### config.mk
export PLATFORM = ihp-sg13g2
export DESIGN_NAME = reorder_buffer
export DESIGN_NICKNAME = d
export VERILOG_FILES = /design/src/rtl/reorder_buffer.sv
export SDC_FILE = /design/constraint.sdc
export NUM_CORES = 1
export LEC_CHECK = 0
export BUFFER_PORTS_ARGS = -buffer_cell sg13g2_buf_2
export CAP_MARGIN = 20
export CORE_UTILIZATION = 25
export CTS_CLUSTER_DIAMETER = 100
export DETAILED_ROUTE_END_ITERATION = 8
export GPL_TIMING_DRIVEN = 0
export SLEW_MARGIN = 30
export SYNTH_ARGS = -nofsm -noshare
export SYNTH_HDL_FRONTEND = slang
export SYNTH_SLANG_ARGS = --single-unit
### constraint.sdc
create_clock -name clk1 -period 3.1 [get_ports clk1]
set_input_delay 0.155 -clock clk1 [delete_from_list [all_inputs] [get_ports clk1]]
set_output_delay 0.155 -clock clk1 [all_outputs]
set_load 0.005 [all_outputs]
### src/rtl/reorder_buffer.sv
// In-order retirement buffer: allocate at tail, out-of-order CDB writeback, commit from head.
// Optional mispredict squash port enabled with `define ROB_FLUSH_EN.
module reorder_buffer #(
    parameter int DEPTH = 8,
    parameter int DW    = 16,
    parameter int RW    = 4,
    parameter int TW    = $clog2(DEPTH)
) (
    input  logic          clk1,
    input  logic          rst,
`ifdef ROB_FLUSH_EN
    input  logic          flush,
`endif
    input  logic          alloc_valid,
    input  logic [RW-1:0] alloc_dest,
    output logic          alloc_ready,
    output logic [TW-1:0] alloc_tag,
    input  logic          wb_valid,
    input  logic [TW-1:0] wb_tag,
    input  logic [DW-1:0] wb_data,
    output logic          commit_valid,
    output logic [RW-1:0] commit_dest,
    output logic [DW-1:0] commit_data,
    input  logic          commit_ready,
    output logic [TW:0]   count,
    output logic          full,
    output logic          empty
);

    logic [DEPTH-1:0] busy_q, done_q;
    logic [RW-1:0]    dest_q [DEPTH];
    logic [DW-1:0]    data_q [DEPTH];
    logic [TW-1:0]    head_q, head_d, tail_q, tail_d;
    logic [TW:0]      count_q, count_d;
    logic             clear, do_alloc, do_wb, do_commit;

`ifdef ROB_FLUSH_EN
    assign clear = rst | flush;
`else
    assign clear = rst;
`endif

    // Readiness comes from registered count only, so a same-cycle commit never frees a full buffer.
    assign full        = (count_q == (TW+1)'(DEPTH));
    assign empty       = (count_q == '0);
    assign alloc_ready = ~full;
    assign alloc_tag   = tail_q;
    assign count       = count_q;

    assign do_alloc     = alloc_valid & alloc_ready;
    assign do_wb        = wb_valid & busy_q[wb_tag];
    assign commit_valid = busy_q[head_q] & done_q[head_q];
    assign commit_dest  = commit_valid ? dest_q[head_q] : '0;
    assign commit_data  = commit_valid ? data_q[head_q] : '0;
    assign do_commit    = commit_valid & commit_ready;

    always_comb begin
        head_d  = head_q;
        tail_d  = tail_q;
        count_d = count_q;
        if (do_commit) head_d = head_q + 1'b1;
        if (do_alloc)  tail_d = tail_q + 1'b1;
        case ({do_alloc, do_commit})
            2'b10:   count_d = count_q + 1'b1;
            2'b01:   count_d = count_q - 1'b1;
            default: count_d = count_q;
        endcase
    end

    always_ff @(posedge clk1) begin
        if (clear) begin
            head_q  <= '0;
            tail_q  <= '0;
            count_q <= '0;
            busy_q  <= '0;
            done_q  <= '0;
            for (int i = 0; i < DEPTH; i++) begin
                dest_q[i] <= '0;
                data_q[i] <= '0;
            end
        end else begin
            head_q  <= head_d;
            tail_q  <= tail_d;
            count_q <= count_d;
            if (do_alloc) begin
                busy_q[tail_q] <= 1'b1;
                done_q[tail_q] <= 1'b0;
                dest_q[tail_q] <= alloc_dest;
            end
            if (do_wb) begin
                done_q[wb_tag] <= 1'b1;
                data_q[wb_tag] <= wb_data;
            end
            // Commit clears last; the head is done, so it cannot also be the alloc slot.
            if (do_commit) begin
                busy_q[head_q] <= 1'b0;
                done_q[head_q] <= 1'b0;
            end
        end
    end

endmodule
* Word level (Yosys, flattened, before mapping)
Memory sizes are Yosys's and may differ from the RTL's. A register that Yosys moved wholly into a read port is not among the register bits. Cells that the tools add are included.
Cells by class: $add $sub $neg 4, magnitude comparators 6, eq/ne operators 3, multiplexer cells 41, bitwise operators 12, reductions and logical operators 7
Operators by type and width (number):
- $mux W8 | 8
- $mux W16 | 2
- $and A8 B8 Y8 | 3
- $mux W3 | 6
- $mux W1 | 16
- $not A8 Y8 | 2
- $or A8 B8 Y8 | 2
- $reduce_or A16 Y1 | 1
- $lt A3 B4 Y1 const B | 3
- $bmux W1 S3 | 3
- $demux W1 S3 | 3
- $ge A3 B1 Y1 const B | 3
- $mux W4 | 2
- $pmux W4 S2 | 1
- $add A3 B1 Y3 const B | 2
- $add A4 B1 Y4 const B | 1
- $and A1 B1 Y1 | 4
- $eq A4 B4 Y1 const B | 1
- $logic_not A4 Y1 | 1
- $reduce_or A4 Y1 | 1
- $sub A4 B1 Y4 const B | 1
- $logic_and A1 B1 Y1 | 3
- $eq A2 B1 Y1 const B | 1
- $eq A2 B2 Y1 const B | 1
- other kinds (2) | 2
Word-level totals: bits in registers 26, memory bits (writable) 160, input bits 28, output and inout port bits 31, logic and storage cells 80, memories 2
Memory list:
- data_q | words 8, bits a word 16, read ports 1, clocked after memory_dff 1, wr ports 8, line 32 | logic [DW-1:0] data_q [DEPTH];
- dest_q | words 8, bits a word 4, read ports 1, clocked after memory_dff 1, wr ports 8, line 31 | logic [RW-1:0] dest_q [DEPTH];

* Longest topological paths before layout
Gate-level depths: netlist (run 1).
word-level depth 13, gate-level depth with buffers 9, mapped depth without buffers 5

* Least setup slack after synthesis (run 1)
Ideal clock, no wire load.
path kind register -> register, start reg count_q[0], in the netlist count[0], end reg done_q[2], setup time 0.138 ns, data arrival time 1.035 ns, path slack 1.927 ns, cell stages (with the launch flop) 10, clock period less this slack 1.173 ns, path through dfrbpq_1 > buf_2 > or3_1 > buf_1 > o21ai_1 > buf_2 > nor4_1 > buf_2 > nand2b_1 > a221oi_1
On the way: longest elaborated chain between the ends 10
RTL lines:
- start, declared | line 34 | logic [TW:0] count_q, count_d;
- start signal, assigned | line 84 | count_q <= count_d;
- $eq A4 B4 Y1 * | line 44 | assign full = (count_q == (TW+1)'(DEPTH));
- $not A1 Y1 * | line 46 | assign alloc_ready = ~full;
- $and A1 B1 Y1 * | line 50 | assign do_alloc = alloc_valid & alloc_ready;
- $mux W8 * | line 85 | if (do_alloc) begin
- $mux W8 * | line 71 | if (clear) begin
- $or A8 B8 Y8 (no line)
- $mux W8 * | line 90 | if (do_wb) begin
- $mux W8 * | line 71
- $and A8 B8 Y8 (no line)
- $mux W8 * | line 95 | if (do_commit) begin
- end signal, assigned | line 76 | done_q <= '0;
- end signal, assigned by index | line 91 | done_q[wb_tag] <= 1'b1;
- end signal, assigned by index | line 97 | done_q[head_q] <= 1'b0;
- end, declared | line 30 | logic [DEPTH-1:0] busy_q, done_q;
Mark *: on every way between the ends. The rest lies on a longest branch, timed or not. The select of a mux whose other input is x is not followed. A chain may end at the register's enable or synchronous reset.

* Final worst setup path (run 1)
start reg head_q[0], end out commit_data[5]
On the way: longest elaborated chain between the ends 4, elaborated cells on any way between the ends 6, those cells by class mux: 5; bitwise: 1
RTL lines:
- start, declared | line 33 | logic [TW-1:0] head_q, head_d, tail_q, tail_d;
- start signal, assigned | line 72 | head_q <= '0;
- start signal, assigned | line 82 | head_q <= head_d;
- $bmux W1 S3 | line 52 | assign commit_valid = busy_q[head_q] & done_q[head_q];
- $mux W1 (implied by the code) | line 52
- $and A1 B1 Y1 * | line 52
- $mux W16 * | line 54 | assign commit_data = commit_valid ? data_q[head_q] : '0;
- end, declared | line 23 | output logic [DW-1:0] commit_data,
Marked as above.

==> results of run 1 <==
-- worst register-to-register path, delay by kind of cell, from the launching register on --
family | cells | stage delay, ps
compound gates | 1 | 50
buf+inv | 3 | 520
flops | 1 | 220
mux | 1 | 200
simple gates | 3 | 640
-- per-stage QoR --
stage | worst slack [ps] | util (%)
3_3_place_gp | 1420 | 27.9
3_5_place_dp | 1020 | 28.4
2_1_floorplan | 1930 | -
6_report | 951 | 30.8
5_1_grt | 684 | 30.8
4_1_cts | 841 | 30.8
-- layer usage --
metal	vias up	track usage, %	share of wire (%)
Metal5	-	0	0
Metal4	0	0	1.3
Metal3	104	9.81	49
Metal2	3327	12.6	50
Metal1	3889	-	-
-- state kept, by name (all words and copies together), names as in the netlist, named ones only --
register / flops
head_q: 3
alloc_tag: 3
dest_q: 32
done_q: 8
busy_q: 8
data_q: 128
count: 4
-- layout by cell type (no fill, tap or decap), types with 8 or more instances in the layout --
master,count
dfrbpq_1,189
tiehi,189
inv_1,151
nand2_1,116
o21ai_1,99
buf_1,93
buf_2,68
nor2b_1,45
buf_8,45
mux4_1,43
a21oi_1,41
nor2_1,34
a22oi_1,33
nand2b_1,32
mux2_1,20
buf_16,17
a221oi_1,16
nand2_2,11
nand3_1,10
dlygate4sd3_1,10
nand4_1,8
-- cell families after synthesis --
group,Yosys count,synth area share (%)
other,1,0.0415
and+or+nand+nor,283,13.9
muxes,63,11.4
buffers and inverters,243,10.3
xor gates and xnor gates,6,0.498
DFF,189,52.9
AOI/OAI and AO/OA,192,10.9
-- power groups by stage --
stage	clock network, mW	registers, mW	logic, mW
2_1_floorplan	0	3.37	0.142
3_3_place_gp	0	3.37	0.188
3_5_place_dp	0	3.37	0.201
4_1_cts	2.33	3.34	0.211
5_1_grt	2.44	3.34	0.238
6_report	2.31	3.34	0.215
-- layout make-up --
| cell class | count | share of cell area (%) |
|---|---|---|
| plain buffers | 95 | 4.74 |
| clock buffers | 49 | 7.09 |
| clock inverters | 3 | 0.0770 |
| inverters | 148 | 3.80 |
| multi-input cells | 544 | 30.3 |
| flip-flops and latches | 189 | 43.7 |
| tie cells | 189 | 6.47 |
| repair buffers | 92 | 3.88 |
-- path summary, 6_finish.rpt --
| path | start | to | slack, ps | cells past startpoint |
|---|---|---|---|---|
| max | head_q[0]$_SDFFE_PP0P_ | commit_data[5] | 950 | 10 |
| min | wb_tag[1] | done_q[6]$_SDFF_PP0_ | 50 | 3 |
| max reg2reg | busy_q[7]$_SDFF_PP0_ | data_q[1][9]$_SDFFCE_PN0P_ | 1340 | 8 |
| min reg2reg | data_q[2][11]$_SDFFCE_PN0P_ | data_q[2][11]$_SDFFCE_PN0P_ | 300 | 2 |
==> qor.yml, run 1 <==
power_and_ir_drop:
  p_total_mw: 5.86
  switching_power_uw: 914
  p_int_mw: 4.95
  seq_power_share_pct: 56.9
  sw_frac_of_total_pct: 15.6
  power.share.clock_pct: 39.4
  p_per_area_nw_per_um2: 277
  p_comb_share_pct: 3.7
  irDropWorstVdd_mv: 8.45
  leakage_nw: 3080
sta:
  rsz0062_at_grt: "false"
  setup_violations: 0
  final_hold_viol_count: 0
  tightest_slew_ps: 562
  fin_crit_ps: 2150
  tns_ps: 0
  relSlewSlack_pct: 77.6
  whs_ps: 50.3
  period_share_pct: 69.3
  drv_slew: 0
  fmax_ghz: 0.465
  fanout_violations: 1
  fin_skew_ps: 8.76
yosys:
  synthTopCellsByCount: "dfrbpq_1 (189), inv_1 (148), nand2_1 (116), o21ai_1 (99), buf_1 (46)"
  synthFlopType: "dfrbpq_1"
  ys_seq_elements: 189
  yosys.area.top_type_share_pct: 52.9
  avgSynthCellArea_um2: 17.9
  syn-cell-area_um2: 17500
  ys_warn_count: 1
  synthDistinctLibCells: 36
  netlist_instances: 977
  yosysMostFrequentCell: "dfrbpq_1"
  yosysTopAreaCell: "dfrbpq_1"
  synth.area.top_cells: "dfrbpq_1 (53%), mux4_1 (9.4%), o21ai_1 (5.1%)"
  seq_area_frac_synth_pct: 52.9
cts:
  postCtsSetupBuffers: 0
  cts.sinks: 189
  cts_root_buf: "buf_8"
  cts_repair_resize_count: 0
  cts_tree: "done"
  clkSlewWorstSetupHoldPaths_ps: 30
  numCtsBuffers: 49
  insertion_delay_ps: 380
  clockBufferDepth: 3
  ctsHoldBuffers: 10
  cts_htree_levels: 5
floorplan:
  die_w_um: 300
  start_util_pct: 25.4
  fp.dieArea_um2: 89700
  coreArea_um2: 68900
  die_h_um: 300
  pin_count: 59
  rows: 69
  tap_cells: 0
global_routing:
  grt_pass1_vias: 7786
  antenna_found_initial: 0
  grt_max_degree: 17
  track_usage_pct: 5.56
  grt_overflow_total: 0
  grt_pass1_wl_um: 56800
run:
  cap_violations: 0
drt:
  drt_iter0_markers: 323
  vias: 7320
  route.metal4.wl_um: 470
  dr.pass1.iters: 4
  drt.antenna.violating_nets: 0
  drt_wl_total_um: 37500
  drc: 0
  wl_per_cell_um: 28.6
  vias_per_cell: 5.59
  wl_metal2_um: 18800
  dr_wl_metal3_um: 18200
outcome:
  outcome: "finished with violations"
  violations: "max-fanout violations"
finish:
  diodes: 0
  finalNonFillerCells: 1309
  drive_gt1_share_pct: 11.8
  design_area_um2: 21200
  area_growth_pct: 21.2
  layout.nets: 1336
  regArea_um2: 9260
  fillers: 4497
  multi_input_area_um2: 6420
place:
  hpwl_um: 28800
  gp_congestion: 0.478
  dp_cells: 1247
  portBuffers: 35
  post_dp_cell_area_um2: 19500
hold_path:
  hp-class: "in -> reg"
setup_path:
  crit_slowest_cell: "dfrbpq_1"
  cp-start-kind: "flip-flop"
  slowest_delay_ps: 250
  path_class: "reg -> out"
  worstPathRequired_ps: 2940
  cp_num_buf_inv: 6
  cp_data_arrival_time_ps: 1990
  path_delay_family: "buffers and inverters"
  endpoint_kind: "output pin"
  worstPathMaxFanout: 8
  crit_chain: "buf_2, buf_1, nand3b_1, nand3_1, nand3_1, buf_1, buf_1, buf_1, nor2_1, buf_2"
  critPathMostFrequentCell: "buf_1"
(Power assumes the default switching activity.)
==> run 2, diff against run 1 <==
==> constraint.sdc (replaced) <==
create_clock -name clk1 -period 1.9 [get_ports clk1]
set_input_delay 0.095 -clock clk1 [delete_from_list [all_inputs] [get_ports clk1]]
set_output_delay 0.095 -clock clk1 [all_outputs]
set_load 0.005 [all_outputs]
==> run 2 against run 1 <==
Effect of this change:
- wire length is 0.37% higher
- critical path depth is 2 lower
- die area unchanged
- power up 63%
- sequential power rose by 63%
- the flow still finishes with violations (max-fanout violations)
- design area is 1.6% higher
- first-iteration DRC count decreased by 2.2%
- sequential share of layout area down 0.66 points
- hold slack worse by 23 ps
- clock skew is essentially flat
- final cell count up 1.2%
- flip-flop and latch count stayed put
==> qor.yml, run 2 (synthesis gave the netlist of run 1 again) <==
finish:
  largest_register_ffs: 128  # unchanged
  reg_top3: "data_q x128, dest_q x32"
  regArea_um2: 9260  # about the same
  layout_common_cells: "tiehi (189), dfrbpq_1 (188), inv_1 (151), nand2_1 (116), o21ai_1 (99)"
  fillers: 4486  # -0.24%
  layout.nets: 1352  # +1.2%
  multi_input_area_um2: 6430  # +0.11%
  area_growth_pct: 23.1
  final_common_cell: "tiehi"
  diodes: 0  # unchanged
  regMostFlops: "data_q"
  post-route-util_pct: 31.3  # +0.48 points
  drive_gt1_share_pct: 13.1  # +1.2 points
setup_path:
  path_delay_family: "buffers and inverters"
  slowest_delay_ps: 270  # +20 ps
  path_class: "reg -> out"
  critPathMostFrequentCell: "buf_2"
  reg2reg_depth: 8  # unchanged
  worstPathMaxFanout: 8  # unchanged
  cp_data_arrival_time_ps: 1650  # -340 ps
  cp-start-kind: "flip-flop"
  r2r-end: "data_q[3][13]$_SDFFCE_PN0P_"
  rrSetupSlack_ps: 170  # -1170 ps
  r2r-start: "busy_q[7]$_SDFF_PP0_"
  cp_num_buf_inv: 4  # -2
  worstPathRequired_ps: 1800  # -1140 ps
  endpoint_kind: "output pin"
  crit_chain: "buf_1, buf_2, buf_4, mux4_1, nor2b_1, a21oi_1, nor2_1, buf_2"
  crit_slowest_cell: "mux4_1"
drt:
  wl_metal2_um: 18700  # -0.70%
  drt.antenna.violating_nets: 0  # unchanged
  route.metal4.wl_um: 674  # +43%
  dr.pass1.iters: 5  # +1
  dr_wl_metal3_um: 18300  # +0.36%
  drt_iter0_markers: 316  # -2.2%
  drt_wl_total_um: 37600  # +0.37%
  vias: 7390  # +0.96%
  wl_per_cell_um: 28.4  # -0.84%
  drc: 0  # unchanged
  vias_per_cell: 5.58  # -0.26%
power_and_ir_drop:
  leakage_nw: 3070  # -0.45%
  p_int_mw: 8.08  # +63%
  switching_power_mw: 1.50  # +64%
  p_comb_share_pct: 3.8  # about the same
  power.share.clock_pct: 39.3  # about the same
  irDropWorstVdd_mv: 13.8  # +63%
  sw_frac_of_total_pct: 15.6  # +0.025 points
  p_per_area_nw_per_um2: 445  # +61%
  seq_power_share_pct: 56.8  # about the same
cts:
  numCtsBuffers: 49  # unchanged
  clkSlewWorstSetupHoldPaths_ps: 30  # about the same
  cts_htree_levels: 5  # unchanged
  insertion_delay_ps: 380  # about the same
  cts.sinks: 189  # unchanged
  cts_root_buf: "buf_8"
  cts_tree: "done"
  clockBufferDepth: 3  # unchanged
outcome:
  violations: "max-fanout violations"
  outcome: "finished with violations"
floorplan:
  die_h_um: 300  # unchanged
  coreArea_um2: 68900  # unchanged
  tap_cells: 0  # unchanged
  rows: 69  # unchanged
  start_util_pct: 25.4  # unchanged
  die_w_um: 300  # unchanged
  pin_count: 59  # unchanged
  fp.dieArea_um2: 89700  # unchanged
global_routing:
  grt_overflow_total: 0  # unchanged
  track_usage_pct: 5.58  # +0.019 points
  grt_pass1_vias: 7841  # +0.71%
  grt_max_degree: 17  # unchanged
  grt_pass1_wl_um: 57100  # +0.60%
  antenna_found_initial: 0  # unchanged
sta:
  setup_violations: 0  # unchanged
  drv_slew: 0  # unchanged
  tightest_slew_ps: 377  # -185 ps
  fmax_ghz: 0.572
  relSlewSlack_pct: 85.0  # +7.4 points
  setup_ws_ps: 152  # -799 ps
  fin_skew_ps: 9.11  # +0.340 ps
  rsz0062_at_grt: "false"
  final_hold_viol_count: 0  # unchanged
  fin_crit_ps: 1750
  period_share_pct: 92.0
  fanout_violations: 1  # unchanged
place:
  gp_congestion: 0.478  # unchanged
  pre_cts_ws_ps: -118  # -1140 ps
  portBuffers: 35  # unchanged
  hpwl_um: 28800  # unchanged
hold_path:
  worstHoldStart: "wb_tag[0]"
  holdPathEnd: "done_q[0]$_SDFF_PP0_"
  hold_path_depth: 4  # +1
  hp-class: "in -> reg"
run:
  cap_violations: 0  # unchanged
==> run 2: cell types whose count changed in the layout (fill, tap and decap cells not counted), moves of 3 or more <==
cell,delta
buf_1,-11
dlygate4sd3_1,+12
buf_8,+3
buf_4,+5
buf_2,+7
==> run 2: worst max-delay path by stage <==
stage / to / slack (ps) / cells after the start
after floorplan: done_q[2]$_SDFF_PP0_ / 730 / 9
after global placement: commit_data[5] / 280 / 8
after detailed placement: data_q[0][10]$_SDFFCE_PN0P_ / -120 / 10
after CTS: commit_data[13] / 20 / 11
after global routing: commit_data[2] / 20 / 10
final: commit_data[6] / 150 / 8
==> run 2: power by group through the flow <==
stage / Combinational, mW / Sequential [mW] / Clock (mW)
finish: 0.367 / 5.45 / 3.77
global route: 0.406 / 5.45 / 3.99
CTS: 0.362 / 5.45 / 3.80
detailed placement: 0.328 / 5.50 / 0
global placement: 0.306 / 5.49 / 0
floorplan: 0.231 / 5.49 / 0
==> run 2: timing repair <==
action / CTS / global route
gates resized for setup: 9 / 11
endpoints found under the hold margin: 127 / 0
hold buffers: 22 / 0
endpoints found under the setup margin: 18 / 28
cloned: 0 / 0
pin swaps: 1 / 2
setup buffers: 2 / 4
==> run 2: per-stage QoR <==
stage | std cells | hold WS [ps] | setup TNS, ps | cell area (um2) | power, mW
after global placement | 1200 | 271 | 0 | 19200 | 5.80
after CTS | 1322 | 4.87 | 0 | 21400 | 9.61
after detailed placement | 1247 | 276 | -860 | 19500 | 5.82
after global routing | 1325 | 18.7 | 0 | 21500 | 9.84
final | 1325 | 27.7 | 0 | 21500 | 9.58
after floorplan | 1165 | 255 | 0 | 18900 | 5.72
==> run 2: cell type report <==
type / instances / share of cell area (%)
flip-flops and latches: 189 / 43.0
multi-input cells: 544 / 29.8
clock buffers: 49 / 6.98
clock inverters: 3 / 0.0758
tie cells: 189 / 6.37
plain buffers: 93 / 4.60
inverters: 148 / 3.74
repair buffers: 110 / 5.38
==> run 2: metal layers <==
| layer | global-route usage [%] | share of wire (%) | vias to the layer above |
|---|---|---|---|
| Metal1 | - | - | 3921 |
| Metal2 | 12.7 | 50 | 3351 |
| Metal3 | 9.85 | 49 | 118 |
| Metal4 | 0 | 1.8 | 0 |
| Metal5 | 0 | 0 | - |
==> run 2: worst min-delay path, stage by stage <==
cell and delay, ps:
buf_2 70, nor2b_2 50, nand3_1 70, a221oi_1 80
==> run 3, diff against run 2 <==
--- a/config.mk
+++ b/config.mk
@@ -7,10 +7,11 @@
 export LEC_CHECK = 0
 export BUFFER_PORTS_ARGS = -buffer_cell sg13g2_buf_2
 export CAP_MARGIN = 20
-export CORE_UTILIZATION = 25
+export CORE_UTILIZATION = 55
 export CTS_CLUSTER_DIAMETER = 100
 export DETAILED_ROUTE_END_ITERATION = 8
 export GPL_TIMING_DRIVEN = 0
+export PLACE_DENSITY = 0.79
 export SLEW_MARGIN = 30
 export SYNTH_ARGS = -nofsm -noshare
 export SYNTH_HDL_FRONTEND = slang
==> run 3 against run 2 <==
Effect of this change:
- the flow still finishes with violations (max-fanout violations)
- clock skew fell by 3.2 ps
- critical path depth did not move
- non-clock buffer count fell by 5
- via count rose by 2.7%
- critical path type unchanged
==> qor.yml, run 3 (synthesis gave the netlist of run 1 again) <==
finish:
  multi_input_area_um2: 6420  # about the same
  regArea_um2: 9260  # about the same
  regMostFlops: "data_q"
  diodes: 0  # unchanged
  reg_top3: "data_q x128, dest_q x32"
  layout_common_cells: "dfrbpq_1 (189), tiehi (189), inv_1 (151), nand2_1 (116), o21ai_1 (99)"
  largest_register_ffs: 128  # unchanged
  drive_gt1_share_pct: 12.5  # -0.56 points
  area_growth_pct: 22.4
  post-route-util_pct: 69.2  # +38 points
  fillers: 1356  # -70%
  layout.nets: 1347  # -0.37%
cts:
  cts.sinks: 189  # unchanged
  clkSlewWorstSetupHoldPaths_ps: 30  # about the same
  cts_htree_levels: 5  # unchanged
  clockBufferDepth: 3  # unchanged
  insertion_delay_ps: 370  # about the same
  cts_tree: "done"
  cts_root_buf: "buf_8"
  numCtsBuffers: 49  # unchanged
power_and_ir_drop:
  irDropWorstVdd_mv: 6.66  # -52%
  leakage_nw: 740  # -76%
  p_total_mw: 9.55  # -0.37%
  p_per_area_nw_per_um2: 446  # +0.19%
setup_path:
  endpoint_kind: "output pin"
  crit_slowest_cell: "buf_1"
  cp_data_arrival_time_ps: 1700  # +50 ps
  cp-start-kind: "flip-flop"
  crit_path_end: "commit_data[0]"
  worstPathRequired_ps: 1800  # about the same
  crit_chain: "buf_1, buf_1, buf_1, mux4_1, nor2b_1, a21oi_1, nor2_1, buf_2"
  path_class: "reg -> out"
  rrSetupSlack_ps: 240  # +70 ps
  slowest_delay_ps: 290  # +20 ps
  r2r-end: "data_q[0][9]$_SDFFCE_PN0P_"
  critPathMostFrequentCell: "buf_1"
  worstPathMaxFanout: 8  # unchanged
  r2r-start: "busy_q[6]$_SDFF_PP0_"
  reg2reg_depth: 7  # -1
sta:
  tightest_slew_ps: 494  # +118 ps
  rsz0062_at_grt: "false"
  whs_ps: 27.3  # -0.397 ps
  period_share_pct: 94.6  # +2.6 points
  fanout_violations: 1  # unchanged
  fin_skew_ps: 5.94  # -3.16 ps
  final_hold_viol_count: 0  # unchanged
  fmax_ghz: 0.557  # -2.7%
  fin_crit_ps: 1800  # +48.8 ps
  drv_slew: 0  # unchanged
  relSlewSlack_pct: 80.3  # -4.7 points
  setup_violations: 0  # unchanged
floorplan:
  rows: 46  # -33%
  coreArea_um2: 31000  # -55%
  pin_count: 59  # unchanged
  start_util_pct: 56.5  # +31 points
  die_h_um: 213  # -29%
  tap_cells: 0  # unchanged
  fp.dieArea_um2: 45500  # -49%
  die_w_um: 213  # -29%
place:
  hpwl_um: 25700  # -11%
  gp_congestion: 0.466  # -2.5%
  portBuffers: 35  # unchanged
hold_path:
  hp-class: "in -> reg"
drt:
  drt_iter0_markers: 562  # +78%
  route.metal4.wl_um: 1260  # +87%
  wl_metal2_um: 17900  # -4.0%
  vias_per_cell: 5.75  # +3.1%
  highest_layer: "Metal4"
  drt.antenna.violating_nets: 0  # unchanged
  dr.pass1.iters: 5  # unchanged
  drc: 0  # unchanged
  dr_wl_metal3_um: 16000  # -12%
  drt_wl_total_um: 35200  # -6.4%
  wl_per_cell_um: 26.7  # -6.1%
  vias: 7592  # +2.7%
global_routing:
  antenna_found_initial: 0  # unchanged
  track_usage_pct: 10.4  # +4.8 points
  grt_max_degree: 17  # unchanged
  grt_overflow_total: 0  # unchanged
  grt_pass1_vias: 7885  # +0.56%
  grt_pass1_wl_um: 54300  # -5.0%
run:
  cap_violations: 0  # unchanged
outcome:
  violations: "max-fanout violations"
  outcome: "finished with violations"
[run 3: where the power goes]
part           internal (mW)  switching, mW
Clock                   2.50           1.24
Sequential              5.43         0.0140
Combinational          0.143          0.219
[run 3: repair_timing]
item                                    in CTS  in global routing
pin swaps                                    1                  0
endpoints found under the setup margin      11                 14
endpoints found under the hold margin      122                  0
setup buffers                                2                  0
hold buffers                                20                  0
gates resized for setup                      8                  4
[run 3: cell type report]
class	count	share of cell area [%]
Multi-Input combinational cell	544	30.0
Timing Repair Buffer	104	4.84
Clock buffer	49	7.02
Tie cell	189	6.40
Buffer	94	4.67
Inverter	148	3.76
Clock inverter	3	0.0762
Sequential cell	189	43.2
[run 3: worst min path at each step]
stage / startpoint / endpoint / slack [ps] / cells after the start
after floorplan: wb_data[10] / data_q[0][10]$_SDFFCE_PN0P_ / 250 / 3
after global placement: wb_data[5] / data_q[0][5]$_SDFFCE_PN0P_ / 270 / 3
after CTS: wb_tag[0] / done_q[4]$_SDFF_PP0_ / 8 / 4
after global routing: wb_data[15] / data_q[4][15]$_SDFFCE_PN0P_ / 20 / 3
final: wb_tag[0] / done_q[4]$_SDFF_PP0_ / 30 / 4
after detailed placement: wb_data[12] / data_q[0][12]$_SDFFCE_PN0P_ / 270 / 3
[run 3: per-stage QoR]
| step | TNS (ps) | area [um2] | worst slack (ps) | cells |
|---|---|---|---|---|
| global route | 0 | 21400 | 21.9 | 1320 |
| global placement | 0 | 19200 | 380 | 1200 |
| finish | 0 | 21400 | 103 | 1320 |
| detailed placement | -44.3 | 19500 | -12.6 | 1247 |
| floorplan | 0 | 18900 | 727 | 1165 |
| CTS | 0 | 21400 | 35.9 | 1320 |
[run 3: per-layer routing]
metal,vias up,track usage (%)
Metal5,-,0
Metal1,3915,-
Metal4,0,0.184
Metal3,208,17.3
Metal2,3469,24.9
[run 3: critical path, delay by kind of cell (launching register included)]
family	cells	cell delay [ps]
simple gates	2	150
buf+inv	4	660
flops	1	170
mux	1	210
compound gates	1	140
